$ cat src/rtl/mp_add_sub_pkg.sv
// Shared definitions for the multi-precision add/sub unit: FSM encoding and
// the bit positions of the flags inside the ALU status word.
package mp_add_sub_pkg;

    typedef enum logic {
        IDLE = 1'b0,
        RUN  = 1'b1
    } state_t;

    localparam int CF = 0;
    localparam int VF = 1;
    localparam int ZF = 2;
    localparam int FLAG_BITS = 3;

endpackage

$ cat src/rtl/mp_add_sub_nbit_adder.sv
// Plain N-bit ripple adder with explicit carry in and carry out; one instance
// serves every chunk of the multi-precision operation.
module nbit_adder #(
    parameter int N = 8
) (
    input  logic [N-1:0] a,
    input  logic [N-1:0] b,
    input  logic         cin,
    output logic [N-1:0] sum,
    output logic         cout
);

    logic [N:0] total;

    assign total = {1'b0, a} + {1'b0, b} + {{N{1'b0}}, cin};
    assign sum   = total[N-1:0];
    assign cout  = total[N];

endmodule

$ cat src/rtl/mp_add_sub.sv
// Sequential W-bit adder/subtractor: one N-bit chunk per clock, LSB chunk
// first, with a registered carry and carry/overflow/zero flags on completion.
module mp_add_sub
    import mp_add_sub_pkg::*;
#(
    parameter int N     = 8,
    parameter int WORDS = 4
) (
    input  logic               clk,
    input  logic               rst_n,
    input  logic               start,
    input  logic [N*WORDS-1:0] a,
    input  logic [N*WORDS-1:0] b,
    input  logic               addn_sub,
    output logic               busy,
    output logic               done,
    output logic [N*WORDS-1:0] s,
    output logic               cout,
    output logic               ovf,
    output logic               zero
);

    localparam int W  = N * WORDS;
    localparam int IW = $clog2(WORDS);
    localparam logic [IW-1:0] LAST = IW'(WORDS - 1);

    state_t               state;
    logic [W-1:0]         a_r;
    logic [W-1:0]         b_r;
    logic                 sub_r;
    logic                 carry;
    logic [IW-1:0]        idx;
    logic [W-1:0]         s_r;
    logic [FLAG_BITS-1:0] flags;

    logic [N-1:0] a_chunk;
    logic [N-1:0] b_chunk;
    logic [N-1:0] sum;
    logic         chunk_cout;
    logic [W-1:0] s_next;

    // Subtraction is A + ~B + 1: the inverted chunk here, the +1 via the carry seed.
    always_comb begin
        a_chunk = a_r[idx*N +: N];
        b_chunk = b_r[idx*N +: N] ^ {N{sub_r}};
        s_next  = s_r;
        s_next[idx*N +: N] = sum;
    end

    nbit_adder #(.N(N)) u_adder (
        .a    (a_chunk),
        .b    (b_chunk),
        .cin  (carry),
        .sum  (sum),
        .cout (chunk_cout)
    );

    always_ff @(posedge clk or negedge rst_n) begin
        if (!rst_n) begin
            state <= IDLE;
            a_r   <= '0;
            b_r   <= '0;
            sub_r <= 1'b0;
            carry <= 1'b0;
            idx   <= '0;
            s_r   <= '0;
            flags <= '0;
            busy  <= 1'b0;
            done  <= 1'b0;
        end else begin
            done <= 1'b0;
            case (state)
                IDLE: begin
                    if (start) begin
                        a_r   <= a;
                        b_r   <= b;
                        sub_r <= addn_sub;
                        carry <= addn_sub;
                        idx   <= '0;
                        state <= RUN;
                        busy  <= 1'b1;
                    end
                end
                RUN: begin
                    s_r   <= s_next;
                    carry <= chunk_cout;
                    idx   <= idx + IW'(1);
                    if (idx == LAST) begin
                        // Overflow: operands agree in sign but the result does not.
                        flags[CF] <= chunk_cout;
                        flags[VF] <= (a_r[W-1] == (b_r[W-1] ^ sub_r)) &&
                                     (sum[N-1] != a_r[W-1]);
                        flags[ZF] <= (s_next == '0);
                        idx       <= '0;
                        state     <= IDLE;
                        busy      <= 1'b0;
                        done      <= 1'b1;
                    end
                end
            endcase
        end
    end

    assign s    = s_r;
    assign cout = flags[CF];
    assign ovf  = flags[VF];
    assign zero = flags[ZF];

endmodule

$ cat config.mk
export PLATFORM = asap7
export DESIGN_NAME = mp_add_sub
export DESIGN_NICKNAME = d
export VERILOG_FILES = /design/src/rtl/mp_add_sub_pkg.sv /design/src/rtl/mp_add_sub_nbit_adder.sv /design/src/rtl/mp_add_sub.sv
export SDC_FILE = /design/constraint.sdc
export NUM_CORES = 1
export LEC_CHECK = 0
export BUFFER_PORTS_ARGS = -buffer_cell BUFx3_ASAP7_75t_R
export CELL_PAD_IN_SITES_DETAIL_PLACEMENT = 1
export CELL_PAD_IN_SITES_GLOBAL_PLACEMENT = 1
export CORE_ASPECT_RATIO = 0.8
export CORE_UTILIZATION = 50
export CORNER = WC
export DETAILED_ROUTE_END_ITERATION = 16
export HOLD_SLACK_MARGIN = 12.0
export PLACE_DENSITY_LB_ADDON = 0.15
export SYNTH_ARGS = -nofsm -noshare
export SYNTH_HDL_FRONTEND = slang
export SYNTH_SLANG_ARGS = --single-unit
$ cat constraint.sdc
# times in ps, capacitances in fF
create_clock -name clk -period 1485 [get_ports clk]
set_input_delay 222.75 -clock clk [delete_from_list [all_inputs] [get_ports clk]]
set_output_delay 222.75 -clock clk [all_outputs]
set_load 1 [all_outputs]
* After elaboration in Yosys (flattened, before gate mapping)
Cells that the tools add are included.
** Cells by class
- Add/sub/neg operators :: 4
- $mul :: 0
- Div/mod/pow operators :: 0
- Magnitude comparators :: 0
- Equal/unequal tests :: 5
- Shift operators :: 4
- Muxes and demuxes :: 14
- Bitwise logic cells :: 3
- Reductions and logical operators :: 5
** Operators with widths (count)
- 32-bit by 6-bit indexed part select with 8-bit output :: 2
- 5-bit negation with 34-bit output :: 1
- 8-bit by 34-bit variable shift with 32-bit output, first input constant :: 1
- 8-bit by 34-bit indexed part select with 32-bit output :: 1
- 32-bit bitwise mux :: 1
- 32-bit logical NOT :: 1
- 8-bit by 8-bit adder with 9-bit output :: 1
- 9-bit by 1-bit adder with 9-bit output :: 1
- 8-bit bitwise XOR :: 1
- 1-bit 2-to-1 mux :: 7
- 1-bit case mux with 2 select lines :: 3
- 2-bit AND reduction :: 3
- 2-bit 2-to-1 mux :: 2
- 2-bit case mux with 2 select lines :: 1
- 2-bit by 1-bit adder with 2-bit output, second input constant :: 1
- 2-bit equality test, second input constant :: 1
- 2-bit by 1-bit != test with 1-bit output, second input constant :: 1
- 2-bit != test, second input constant :: 1
- 1-bit equality test :: 1
- 1-bit logical AND :: 1
- 1-bit != test :: 1
- 1-bit inverter :: 1
- 1-bit bitwise XOR :: 1
** Storage, ports and cells
- Register bits :: 106
- Bits in latches :: 0
- Memory bits (writable) :: 0
- Memory bits (read-only) :: 0
- Input port bits :: 68
- Output and inout bits :: 37
- Logic and storage cells :: 45
- Memories kept :: 0

* Logic depth before layout (Yosys ltp)
Gate-level depths: netlist (run 1).
- Word-level depth :: 7
- Mapped depth :: 21
- Depth with buffers taken out :: 16

* Hierarchy
A second synthesis (run 1) with hierarchy kept.
** Second synthesis, totals
- Cell total of the unflattened synthesis :: 600
- Area total of the unflattened synthesis :: 84.928 µm²
** Modules (own cells, without submodules)
- mp_add_sub :: instances 1, cells an instance 559, area each 79.869 µm²
- nbit_adder :: instances 1, cells an instance 41, area each 5.059 µm²

* Worst setup path before layout (run 1)
No wires, ideal clock.
- Kind :: reg2reg
- Start point :: register idx[0]
- End point :: register flags[2]
- Setup time :: 39.6 ps
- Arrival :: 1018.7 ps
- Data required time :: 1445.4 ps
- Slack :: 426.6 ps
- Cell stages (with the launch flop) :: 21
- Path buffers :: 5
- Clock period less this slack :: 1058.4 ps
- Cells stage by stage :: DFFASRHQNx1 > BUFx12f > BUFx3 > BUFx3 > BUFx2 > BUFx2 > NAND2x1 > OA211x2 > AO21x1 > XNOR2x2 > FAx1 > INVx1 > FAx1 > OR3x1 > OA21x2 > AND5x1 > AND5x1 > AND4x1 > OAI21x1 > OR4x1 > OAI22x1
** On the way
- Longest elaborated chain between the ends :: 7
- Elaborated cells on any way between the ends :: 12
- Those cells by class :: add/sub: 3; eq/ne: 1; shift: 4; mux: 1; bitwise: 1; reduce/logical: 2
** Ends and longest elaborated chain
- from (decl) :: line mp_add_sub.sv:32 : logic [IW-1:0] idx;
- from (signal assigned) :: line mp_add_sub.sv:87 : idx <= idx + IW'(1);
- 32-bit by 6-bit indexed part select with 8-bit output :: line mp_add_sub.sv:45 : b_chunk = b_r[idx*N +: N] ^ {N{sub_r}};
- 8-bit bitwise XOR :: line mp_add_sub.sv:45
- 8-bit by 8-bit adder with 9-bit output :: line mp_add_sub_nbit_adder.sv:15 : assign total = {1'b0, a} + {1'b0, b} + {{N{1'b0}}, cin};
- 9-bit by 1-bit adder with 9-bit output :: line mp_add_sub_nbit_adder.sv:15
- 8-bit by 34-bit indexed part select with 32-bit output :: line mp_add_sub.sv:47 : s_next[idx*N +: N] = sum;
- 32-bit bitwise mux :: line mp_add_sub.sv:47
- 32-bit logical NOT :: line mp_add_sub.sv:93 : flags[ZF] <= (s_next == '0);
- to (signal, indexed assignment) :: line mp_add_sub.sv:90 : flags[CF] <= chunk_cout;
- to (signal, indexed assignment) :: line mp_add_sub.sv:91 : flags[VF] <= (a_r[W-1] == (b_r[W-1] ^ sub_r)) &&
- to (signal, indexed assignment) :: line mp_add_sub.sv:93
- to (decl) :: line mp_add_sub.sv:34 : logic [FLAG_BITS-1:0] flags;
Parallel ways exist; a longest one is shown, timed or not.
A chain may end at the register's enable or synchronous reset.

* Final worst setup path (run 1)
Ends and elaborated chain as after synthesis.

==> flow_summary.yaml, run 1 <==
clock_network:
  cts_tree: "built"
  cts-resized-gates: 0
  cts_made_buffers: 9
  clock_latency_ps: 101
  cts_sinks: 106
  h-tree-depth: 3
  clk_pin_slew_ps: 49
  clockBufferDepth: 2
  postCtsSetupBuffers: 0
  cts_hold_buf: 0
  clock-root-buffer: "BUFx4"
synth:
  synth_seq_cells: 106
  yosysTopAreaCellShare_pct: 44.4
  ys_types: 38
  netlist_instances: 646
  ys_async_sr_fraction_pct: 100
  synth_warnings: 1
  synth_top_area_cell: "DFFASRHQNx1"
  synth_area_leaders: "DFFASRHQNx1 (44%), AO21x1 (9.4%), NOR2x1 (7.0%), NAND2x1 (5.4%), OA21x2 (4.7%)"
  synthFlopType: "DFFASRHQNx1"
  syn_area_um2: 90.5
  yosysSeqAreaShare_pct: 44.4
  syn-mean-instance-area_um2: 0.140
cells_and_area:
  multiInputGateArea_um2: 43.5
  ff_latch_area_um2: 40.2
  finalNetCount: 900
  antenna_cells: 0
  area_delta_synth_final_pct: 16.9
  fillers: 1303
  drive_gt1_share_pct: 29.3
worst_setup_path:
  crit_chain: "BUFx5 -> INVx2 -> OAI21x1 -> AO21x1 -> XNOR2x2 -> FAx1 -> INVx1 -> FAx1 -> OR3x1 -> OA21x2 -> AND5x1 -> AND5x1 -> AND4x1 -> OAI21x1 -> OR4x1 -> OAI22x1"
  crit_fanout: 66
  critPathLaunch: "idx[0]$_DFFE_PN0P_"
  worstSetupPathType: "reg2reg"
  worstReg2RegEnd: "flags[2]$_DFFE_PN0P_"
  cp_data_arrival_time_ps: 1153
  start_kind: "flop"
  r2r_slack_ps: 399
  r2r_cells: 16
  reg2reg_from: "idx[0]$_DFFE_PN0P_"
  crit_path_max_incr_delay_ps: 132
  end_kind: "flop"
  cp_slowest_cell: "FAx1"
  cp.required_ps: 1552
min_path:
  whs_endpoint: "flags[1]$_DFFE_PN0P_"
  hold_class: "reg2reg"
  min_from: "flags[1]$_DFFE_PN0P_"
  hold_path_depth: 1
route:
  routed_wl_um: 2010
  dr.pass1.iters: 4
  drc_errors: 0
  drt_iter0_drc: 200
  wl_m3_um: 924
  via_per_inst: 7.04
  m4_length_um: 196
  num_vias: 6502
  wl_per_cell_um: 2.18
  drt-m2-wl_um: 833
  drtAntennaViolNets: 0
timing:
  max_freq_ghz: 0.921
  rsz0062_at_grt: "no"
  setup_tns_ps: 0
  finalCritPeriodShare_pct: 73.1
  finalSetupViolCount: 0
  finalClockSkew_ps: 8.51
  maxSlewViolCount: 0
  period_needed_ps: 1086
  finalHoldViolations: 0
  maxSlewHeadroom_pct: 18.4
  max_slew.worst_pin.slew_ps: 261
global_routing:
  first_global_vias: 6231
  grt_pass1_wl_um: 3200
  grtUsageTotal_pct: 10.4
  grt_max_degree: 67
  grt-ovfl-total: 0
floorplan:
  rows: 44
  core_area_um2: 178
  initial_core_util_pct: 50.7
  die_h_um: 14.0
  die_w_um: 17.0
  ioPinCount: 105
  dieArea_um2: 239
placement:
  dp_hpwl_um: 1490
  portBuffers: 104
  gp_congestion: 0.559
run:
  drv_cap: 0
run_status:
  status: "finished, final reports clean"
## flip-flops by register name (all words and copies together), names as in the netlist
signal	cells
done	1
a_r	32
carry	1
flags	3
b_r	32
s	32
busy	1
sub_r	1
state	1
idx	2
## how the worst max path moves through the flow
stage | end | slack [ps]
floorplan | flags[2]$_DFFE_PN0P_ | 427
global placement | flags[2]$_DFFE_PN0P_ | 429
detailed placement | flags[2]$_DFFE_PN0P_ | 410
CTS | flags[2]$_DFFE_PN0P_ | 402
global route | flags[2]$_DFFE_PN0P_ | 359
finish | flags[2]$_DFFE_PN0P_ | 399
## placed cells by master, fill, tap and decap left out, types with 4 or more instances in the layout
cell | synthesis | final
DFFASRHQNx1 | 106 | 106
NOR2x1 | 72 | 72
BUFx4 | 0 | 10
OR2x2 | 11 | 11
MAJx2 | 5 | 5
AOI211x1 | 5 | 5
NAND2x1 | 56 | 56
AND3x1 | 8 | 8
AOI21x1 | 5 | 5
OR3x1 | 16 | 16
AND2x2 | 14 | 14
OA21x2 | 42 | 42
BUFx3 | 6 | 106
OA211x2 | 22 | 22
XNOR2x2 | 10 | 10
AO32x1 | 4 | 4
INVx1 | 73 | 72
TIEHIx1 | 1 | 106
OAI21x1 | 11 | 11
AO22x1 | 4 | 4
AO211x2 | 8 | 8
OR4x1 | 5 | 5
AO21x1 | 97 | 97
## layout make-up
type                            count  area share, %
Clock buffer                       11           1.20
Clock inverter                      5          0.730
Inverter                           74           3.09
Multi-Input combinational cell    424           41.2
Sequential cell                   106           38.0
Tap cell                           88           2.43
Tie cell                          106           4.38
Timing Repair Buffer              109           9.04
## per-stage QoR
| stage | utilization (%) | std cells | cell area [um2] | worst slack (ps) | hold slack, ps |
|---|---|---|---|---|---|
| floorplan | - | 751 | 95.1 | 427 | 79.7 |
| global placement | 58.2 | 907 | 104 | 429 | 84.7 |
| detailed placement | 58.2 | 907 | 104 | 410 | 85.8 |
| CTS | 59.3 | 923 | 106 | 402 | 85.1 |
| global route | 59.3 | 923 | 106 | 359 | 88.6 |
| finish | 59.3 | 923 | 106 | 399 | 84.2 |
## synth_stat cells, drive strengths merged (11+ instances only)
cell         n
OAI21       11
OR2         11
BUF         41
OA21        42
AND2        14
NAND2       56
OA211       22
AO21        97
XNOR2       13
OR3         16
INV         74
NOR2        72
DFFASRHQN  106
## routing by layer
layer	up-vias	share of wire [%]	GRT usage (%)
M7	-	0	0
M6	0	0	0
M5	0	2.7	2.47
M4	62	9.8	2.91
M3	406	46	19.2
M2	3628	41	26.9
M1	2406	-	-
## critical path, delay by kind of cell (launching register included)
family,cells,cell delay (ps)
and+or+nand+nor,5,295
DFF,1,89
buffers and inverters,3,254
AOI/OAI and AO/OA,5,153
xor gates and xnor gates,1,58
adders and majority gates,2,188
## cell families (layout without fill, tap and decap cells)
logic type,Yosys count,in the layout,share of synthesized area [%]
AOI/OAI and AO/OA,208,208,24.8
buffers and inverters,115,199,7.41
adders and majority gates,7,7,1.18
DFF,106,106,44.4
and+or+nand+nor,193,193,19.3
other,1,106,0.0483
xor gates and xnor gates,16,16,2.88
Power of run 1 is not shown: default switching activity piles up to over one toggle a cycle in this logic, so the estimate is an artifact.
==> inputs of run 2 (changes only) <==
Settings changed: CORE_UTILIZATION 50 to 42.
Clock period 1485 ps to 970 ps, I/O delays scaled along.
==> run 2 against run 1 <==
  * Core utilization shrank 9.1 points
  * First-iteration DRC count shrank 23%
  * Design area grew 0.70%
  * Via count grew 0.94%
  * Setup slack lost 360 ps
  * Wire length grew 4.2%
  * Final cell count grew 1.5%
==> flow_summary.yaml, run 2 (synthesized netlist as in run 1, its figures left out) <==
route:
  drt-m2-wl_um: 914
  dr.pass1.iters: 4
  drtAntennaViolNets: 0
  routed_wl_um: 2100
  m4_length_um: 171
  wl_per_cell_um: 2.24
  drt_iter0_drc: 154
  num_vias: 6563
  drc_errors: 0
  wl_m3_um: 951
  via_per_inst: 7.00
timing:
  finalClockSkew_ps: 8.97
  max_freq_ghz: 1.08
  finalHoldViolations: 0
  rsz0062_at_grt: "no"
  finalCritPeriodShare_pct: 95.9
  max_slew.worst_pin.slew_ps: 247
  maxSlewViolCount: 0
  maxSlewHeadroom_pct: 22.9
  period_needed_ps: 930
  finalSetupViolCount: 0
  setup_tns_ps: 0
clock_network:
  clockBufferDepth: 2
  cts_hold_buf: 0
  h-tree-depth: 3
  clk_pin_slew_ps: 51
  cts_sinks: 106
  postCtsSetupBuffers: 0
  clock-root-buffer: "BUFx4"
  clock_latency_ps: 102
  cts_made_buffers: 9
  cts_tree: "built"
  cts-resized-gates: 0
floorplan:
  dieArea_um2: 278
  ioPinCount: 105
  initial_core_util_pct: 42.7
  die_h_um: 15.1
  core_area_um2: 212
  die_w_um: 18.4
  rows: 48
global_routing:
  grtUsageTotal_pct: 9.21
  first_global_vias: 6165
  grt_max_degree: 68
  grt-ovfl-total: 0
  grt_pass1_wl_um: 3300
min_path:
  hold_class: "in2reg"
  whs_endpoint: "a_r[29]$_DFFE_PN0P_"
  min_from: "a[29]"
  hold_path_depth: 2
cells_and_area:
  area_delta_synth_final_pct: 17.8
  ff_latch_area_um2: 40.2
  antenna_cells: 0
  layout.cells.non_filler: 937
  multiInputGateArea_um2: 43.5
  drive_gt1_share_pct: 29.8
  fillers: 1465
  final_area_um2: 107
  finalNetCount: 906
  final_cell_mix: "DFFASRHQNx1 (106), TIEHIx1 (106), BUFx3 (104)"
worst_setup_path:
  worstReg2RegEnd: "flags[2]$_DFFE_PN0P_"
  cp.required_ps: 1036
  worstSetupPathType: "reg2reg"
  crit_fanout: 27
  start_kind: "flop"
  cp_data_arrival_time_ps: 996
  reg2reg_from: "idx[0]$_DFFE_PN0P_"
  end_kind: "flop"
  r2r_cells: 15
  r2r_slack_ps: 40
  critPathLaunch: "idx[0]$_DFFE_PN0P_"
run:
  drv_cap: 0
placement:
  gp_congestion: 0.587
  dp_hpwl_um: 1570
  placedCellCount: 921
  placed_area_um2: 104
  portBuffers: 104
run_status:
  status: "finished, final reports clean"
[run 2: changes by cell type in the layout (fill, tap and decap cells not counted), sizes merged]
cell	delta
INV	-1
BUF	+6
CKINVDC	+1
[run 2: routing by layer]
layer	vias to the layer above	global-route usage (%)	part of all wire, %
M1	2417	-	-
M2	3692	23.6	44
M3	387	17.0	45
M4	67	2.63	8.2
M5	0	2.07	2.7
M6	0	0	0
M7	-	0	0
[run 2: worst max path at each step]
stage,endpoint,slack (ps),cells past startpoint
after floorplan,flags[2]$_DFFE_PN0P_,-15,20
after CTS,flags[2]$_DFFE_PN0P_,39,15
after global placement,flags[2]$_DFFE_PN0P_,60,15
after global routing,flags[2]$_DFFE_PN0P_,14,15
final,flags[2]$_DFFE_PN0P_,40,15
after detailed placement,flags[2]$_DFFE_PN0P_,48,15
[run 2: through the flow]
stage	util (%)	hold WS [ps]	setup WS [ps]
2_1_floorplan	-	79.7	-15.4
3_3_place_gp	49.2	84.9	59.7
3_5_place_dp	49.2	87.7	48.1
4_1_cts	50.2	58.6	39.2
5_1_grt	50.2	53.5	13.7
6_report	50.2	62.6	40.2
[run 2: critical path, stage by stage (launching register included)]
cell and delay, ps:
DFFASRHQNx1 149, BUFx2 114, NAND2x1 27, OA211x2 67
OR2x2 41, XNOR2x2 47, FAx1 61, BUFx2 49
AND3x1 39, AO21x1 26, AND5x1 57, AND5x1 63
AND4x1 52, OAI21x1 20, OR4x1 57, OAI22x1 23
[run 2: final cells by class]
class	instances	share of cell area, %
multi-input combinational	424	40.9
sequential	106	37.7
timing repair buffer	115	9.36
tie	106	4.35
inverter	74	3.07
tap	96	2.63
clock buffer	11	1.12
clock inverter	5	0.890
Power of run 2 is left out for the same reason.
==> inputs of run 3 (changes only) <==
Settings changed: REMOVE_ABC_BUFFERS from default to 1.
==> run 3 against run 2 <==
  * Sequential share of layout area decreased by 0.27 points
  * Non-clock buffer count rose by 5
  * Die area is the same
  * First-iteration DRC count down 4.5%
  * Design area rose by 0.73%
  * Flip-flop and latch count stayed put
  * Maximum frequency grew 3.3%
  * Core utilization grew 0.36 points
  * Via count is 2.6% lower
  * Register-to-register slack better by 29 ps
  * Critical endpoint unchanged
  * Largest cell class unchanged
==> flow_summary.yaml, run 3 (synthesized netlist as in run 1, its figures left out) <==
worst_setup_path:
  start_kind: "flop"
  crit_chain: "BUFx3 -> BUFx3 -> OR2x2 -> OAI21x1 -> AO21x1 -> XNOR2x2 -> FAx1 -> INVx1 -> FAx1 -> BUFx2 -> OR3x1 -> OA21x2 -> AND5x1 -> AND5x1 -> AND4x1 -> OAI21x1 -> OR4x1 -> OAI22x1"
  crit_fanout: 8
  cp_data_arrival_time_ps: 970
  worstSetupPathType: "reg2reg"
  crit_path_max_incr_delay_ps: 95
  cp.required_ps: 1040
  end_kind: "flop"
  crit_buf_inv: 4
  critPathTopFamily: "simple AND/OR/NAND/NOR gates"
  cp_slowest_cell: "DFFASRHQNx1"
floorplan:
  ioPinCount: 105
  dieArea_um2: 278
  core_area_um2: 212
  die_w_um: 18.4
  rows: 48
  initial_core_util_pct: 42.7
  die_h_um: 15.1
cells_and_area:
  post-route-util_pct: 50.6
  finalNetCount: 911
  drive_gt1_share_pct: 30.3
  final_cell_mix: "BUFx3 (108), DFFASRHQNx1 (106), TIEHIx1 (106)"
  final_common_cell: "BUFx3"
  final_area_um2: 107
  area_delta_synth_final_pct: 18.6
  antenna_cells: 0
timing:
  max_slew.worst_pin.slew_ps: 236
  max_freq_ghz: 1.11
  rsz0062_at_grt: "no"
  finalClockSkew_ps: 8.88
  maxSlewViolCount: 0
  maxSlewHeadroom_pct: 26.3
  layout_setup_ws_ps: 69.6
  finalCritPeriodShare_pct: 92.8
  period_needed_ps: 900
  finalHoldViolations: 0
  whs_ps: 62.6
  finalSetupViolCount: 0
route:
  drtAntennaViolNets: 0
  drt_iter0_drc: 147
  routed_wl_um: 1990
  num_vias: 6395
  drc_errors: 0
  dr.pass1.iters: 3
  wl_per_cell_um: 2.11
  via_per_inst: 6.79
placement:
  portBuffers: 104
  gp_congestion: 0.573
  dp_hpwl_um: 1460
  pre_cts_slack_ps: 35.5
  placed_area_um2: 105
run:
  drv_cap: 0
clock_network:
  cts_sinks: 106
  h-tree-depth: 3
  cts_made_buffers: 9
  clock_latency_ps: 101
  cts_tree: "built"
  clockBufferDepth: 2
  clk_pin_slew_ps: 52
  clock-root-buffer: "BUFx4"
  cts_hold_buf: 0
min_path:
  hold_class: "in2reg"
global_routing:
  grt_max_degree: 66
  grt-ovfl-total: 0
  first_global_vias: 6312
  grt_pass1_wl_um: 3170
  grtUsageTotal_pct: 8.72
run_status:
  status: "finished, final reports clean"
## run 3: timing repair
| action | CTS | global route |
|---|---|---|
| endpoints found under the setup margin | 0 | 1 |
| setup buffers | 0 | 4 |
| resized for setup | 0 | 0 |
## run 3: worst reg2reg max path, delay by kind of cell, from the launching register on
kind | cells | stage delay, ps
and+or+nand+nor | 6 | 307
buffers and inverters | 4 | 164
adders and majority gates | 2 | 127
AOI/OAI and AO/OA | 5 | 120
DFF | 1 | 95
xor gates and xnor gates | 1 | 58
## run 3: cell type report
class                           instances  area, um2
Multi-Input combinational cell        424       43.5
Inverter                               74       3.27
Sequential cell                       106       40.2
Tie cell                              106       4.64
Clock buffer                           10       1.09
Clock inverter                          6       1.34
Timing Repair Buffer                  120       10.5
Fill cell                            1481        105
Tap cell                               96       2.80
## run 3: path summary, 6_finish.rpt
path                                           start                   end  slack [ps]  cells past startpoint
worst min register to register  flags[1]$_DFFE_PN0P_  flags[1]$_DFFE_PN0P_          83                      1
min in group asynchronous                      rst_n   a_r[24]$_DFFE_PN0P_          65                      1
max in group asynchronous                      rst_n   a_r[19]$_DFFE_PN0P_         707                      2
worst min-delay path                           b[23]   b_r[23]$_DFFE_PN0P_          63                      2
worst max-delay path              idx[0]$_DFFE_PN0P_  flags[2]$_DFFE_PN0P_          70                     18
worst max register to register    idx[0]$_DFFE_PN0P_  flags[2]$_DFFE_PN0P_          70                     18
## run 3: through the flow
| step | instances | TNS (ps) |
|---|---|---|
| 2_1_floorplan | 710 | -3664 |
| 3_3_place_gp | 922 | 0 |
| 3_5_place_dp | 922 | 0 |
| 4_1_cts | 938 | 0 |
| 5_1_grt | 942 | 0 |
| 6_report | 942 | 0 |
## run 3: per-layer routing
metal | GRT usage (%) | up-vias | wire [um]
M3 | 17.3 | 316 | 945
M1 | - | 2428 | -
M5 | 2.22 | 0 | 62
M2 | 20.9 | 3588 | 837
M4 | 2.28 | 63 | 142
M7 | 0 | - | 0
M6 | 0 | 0 | 0
Power of run 3 is left out for the same reason.
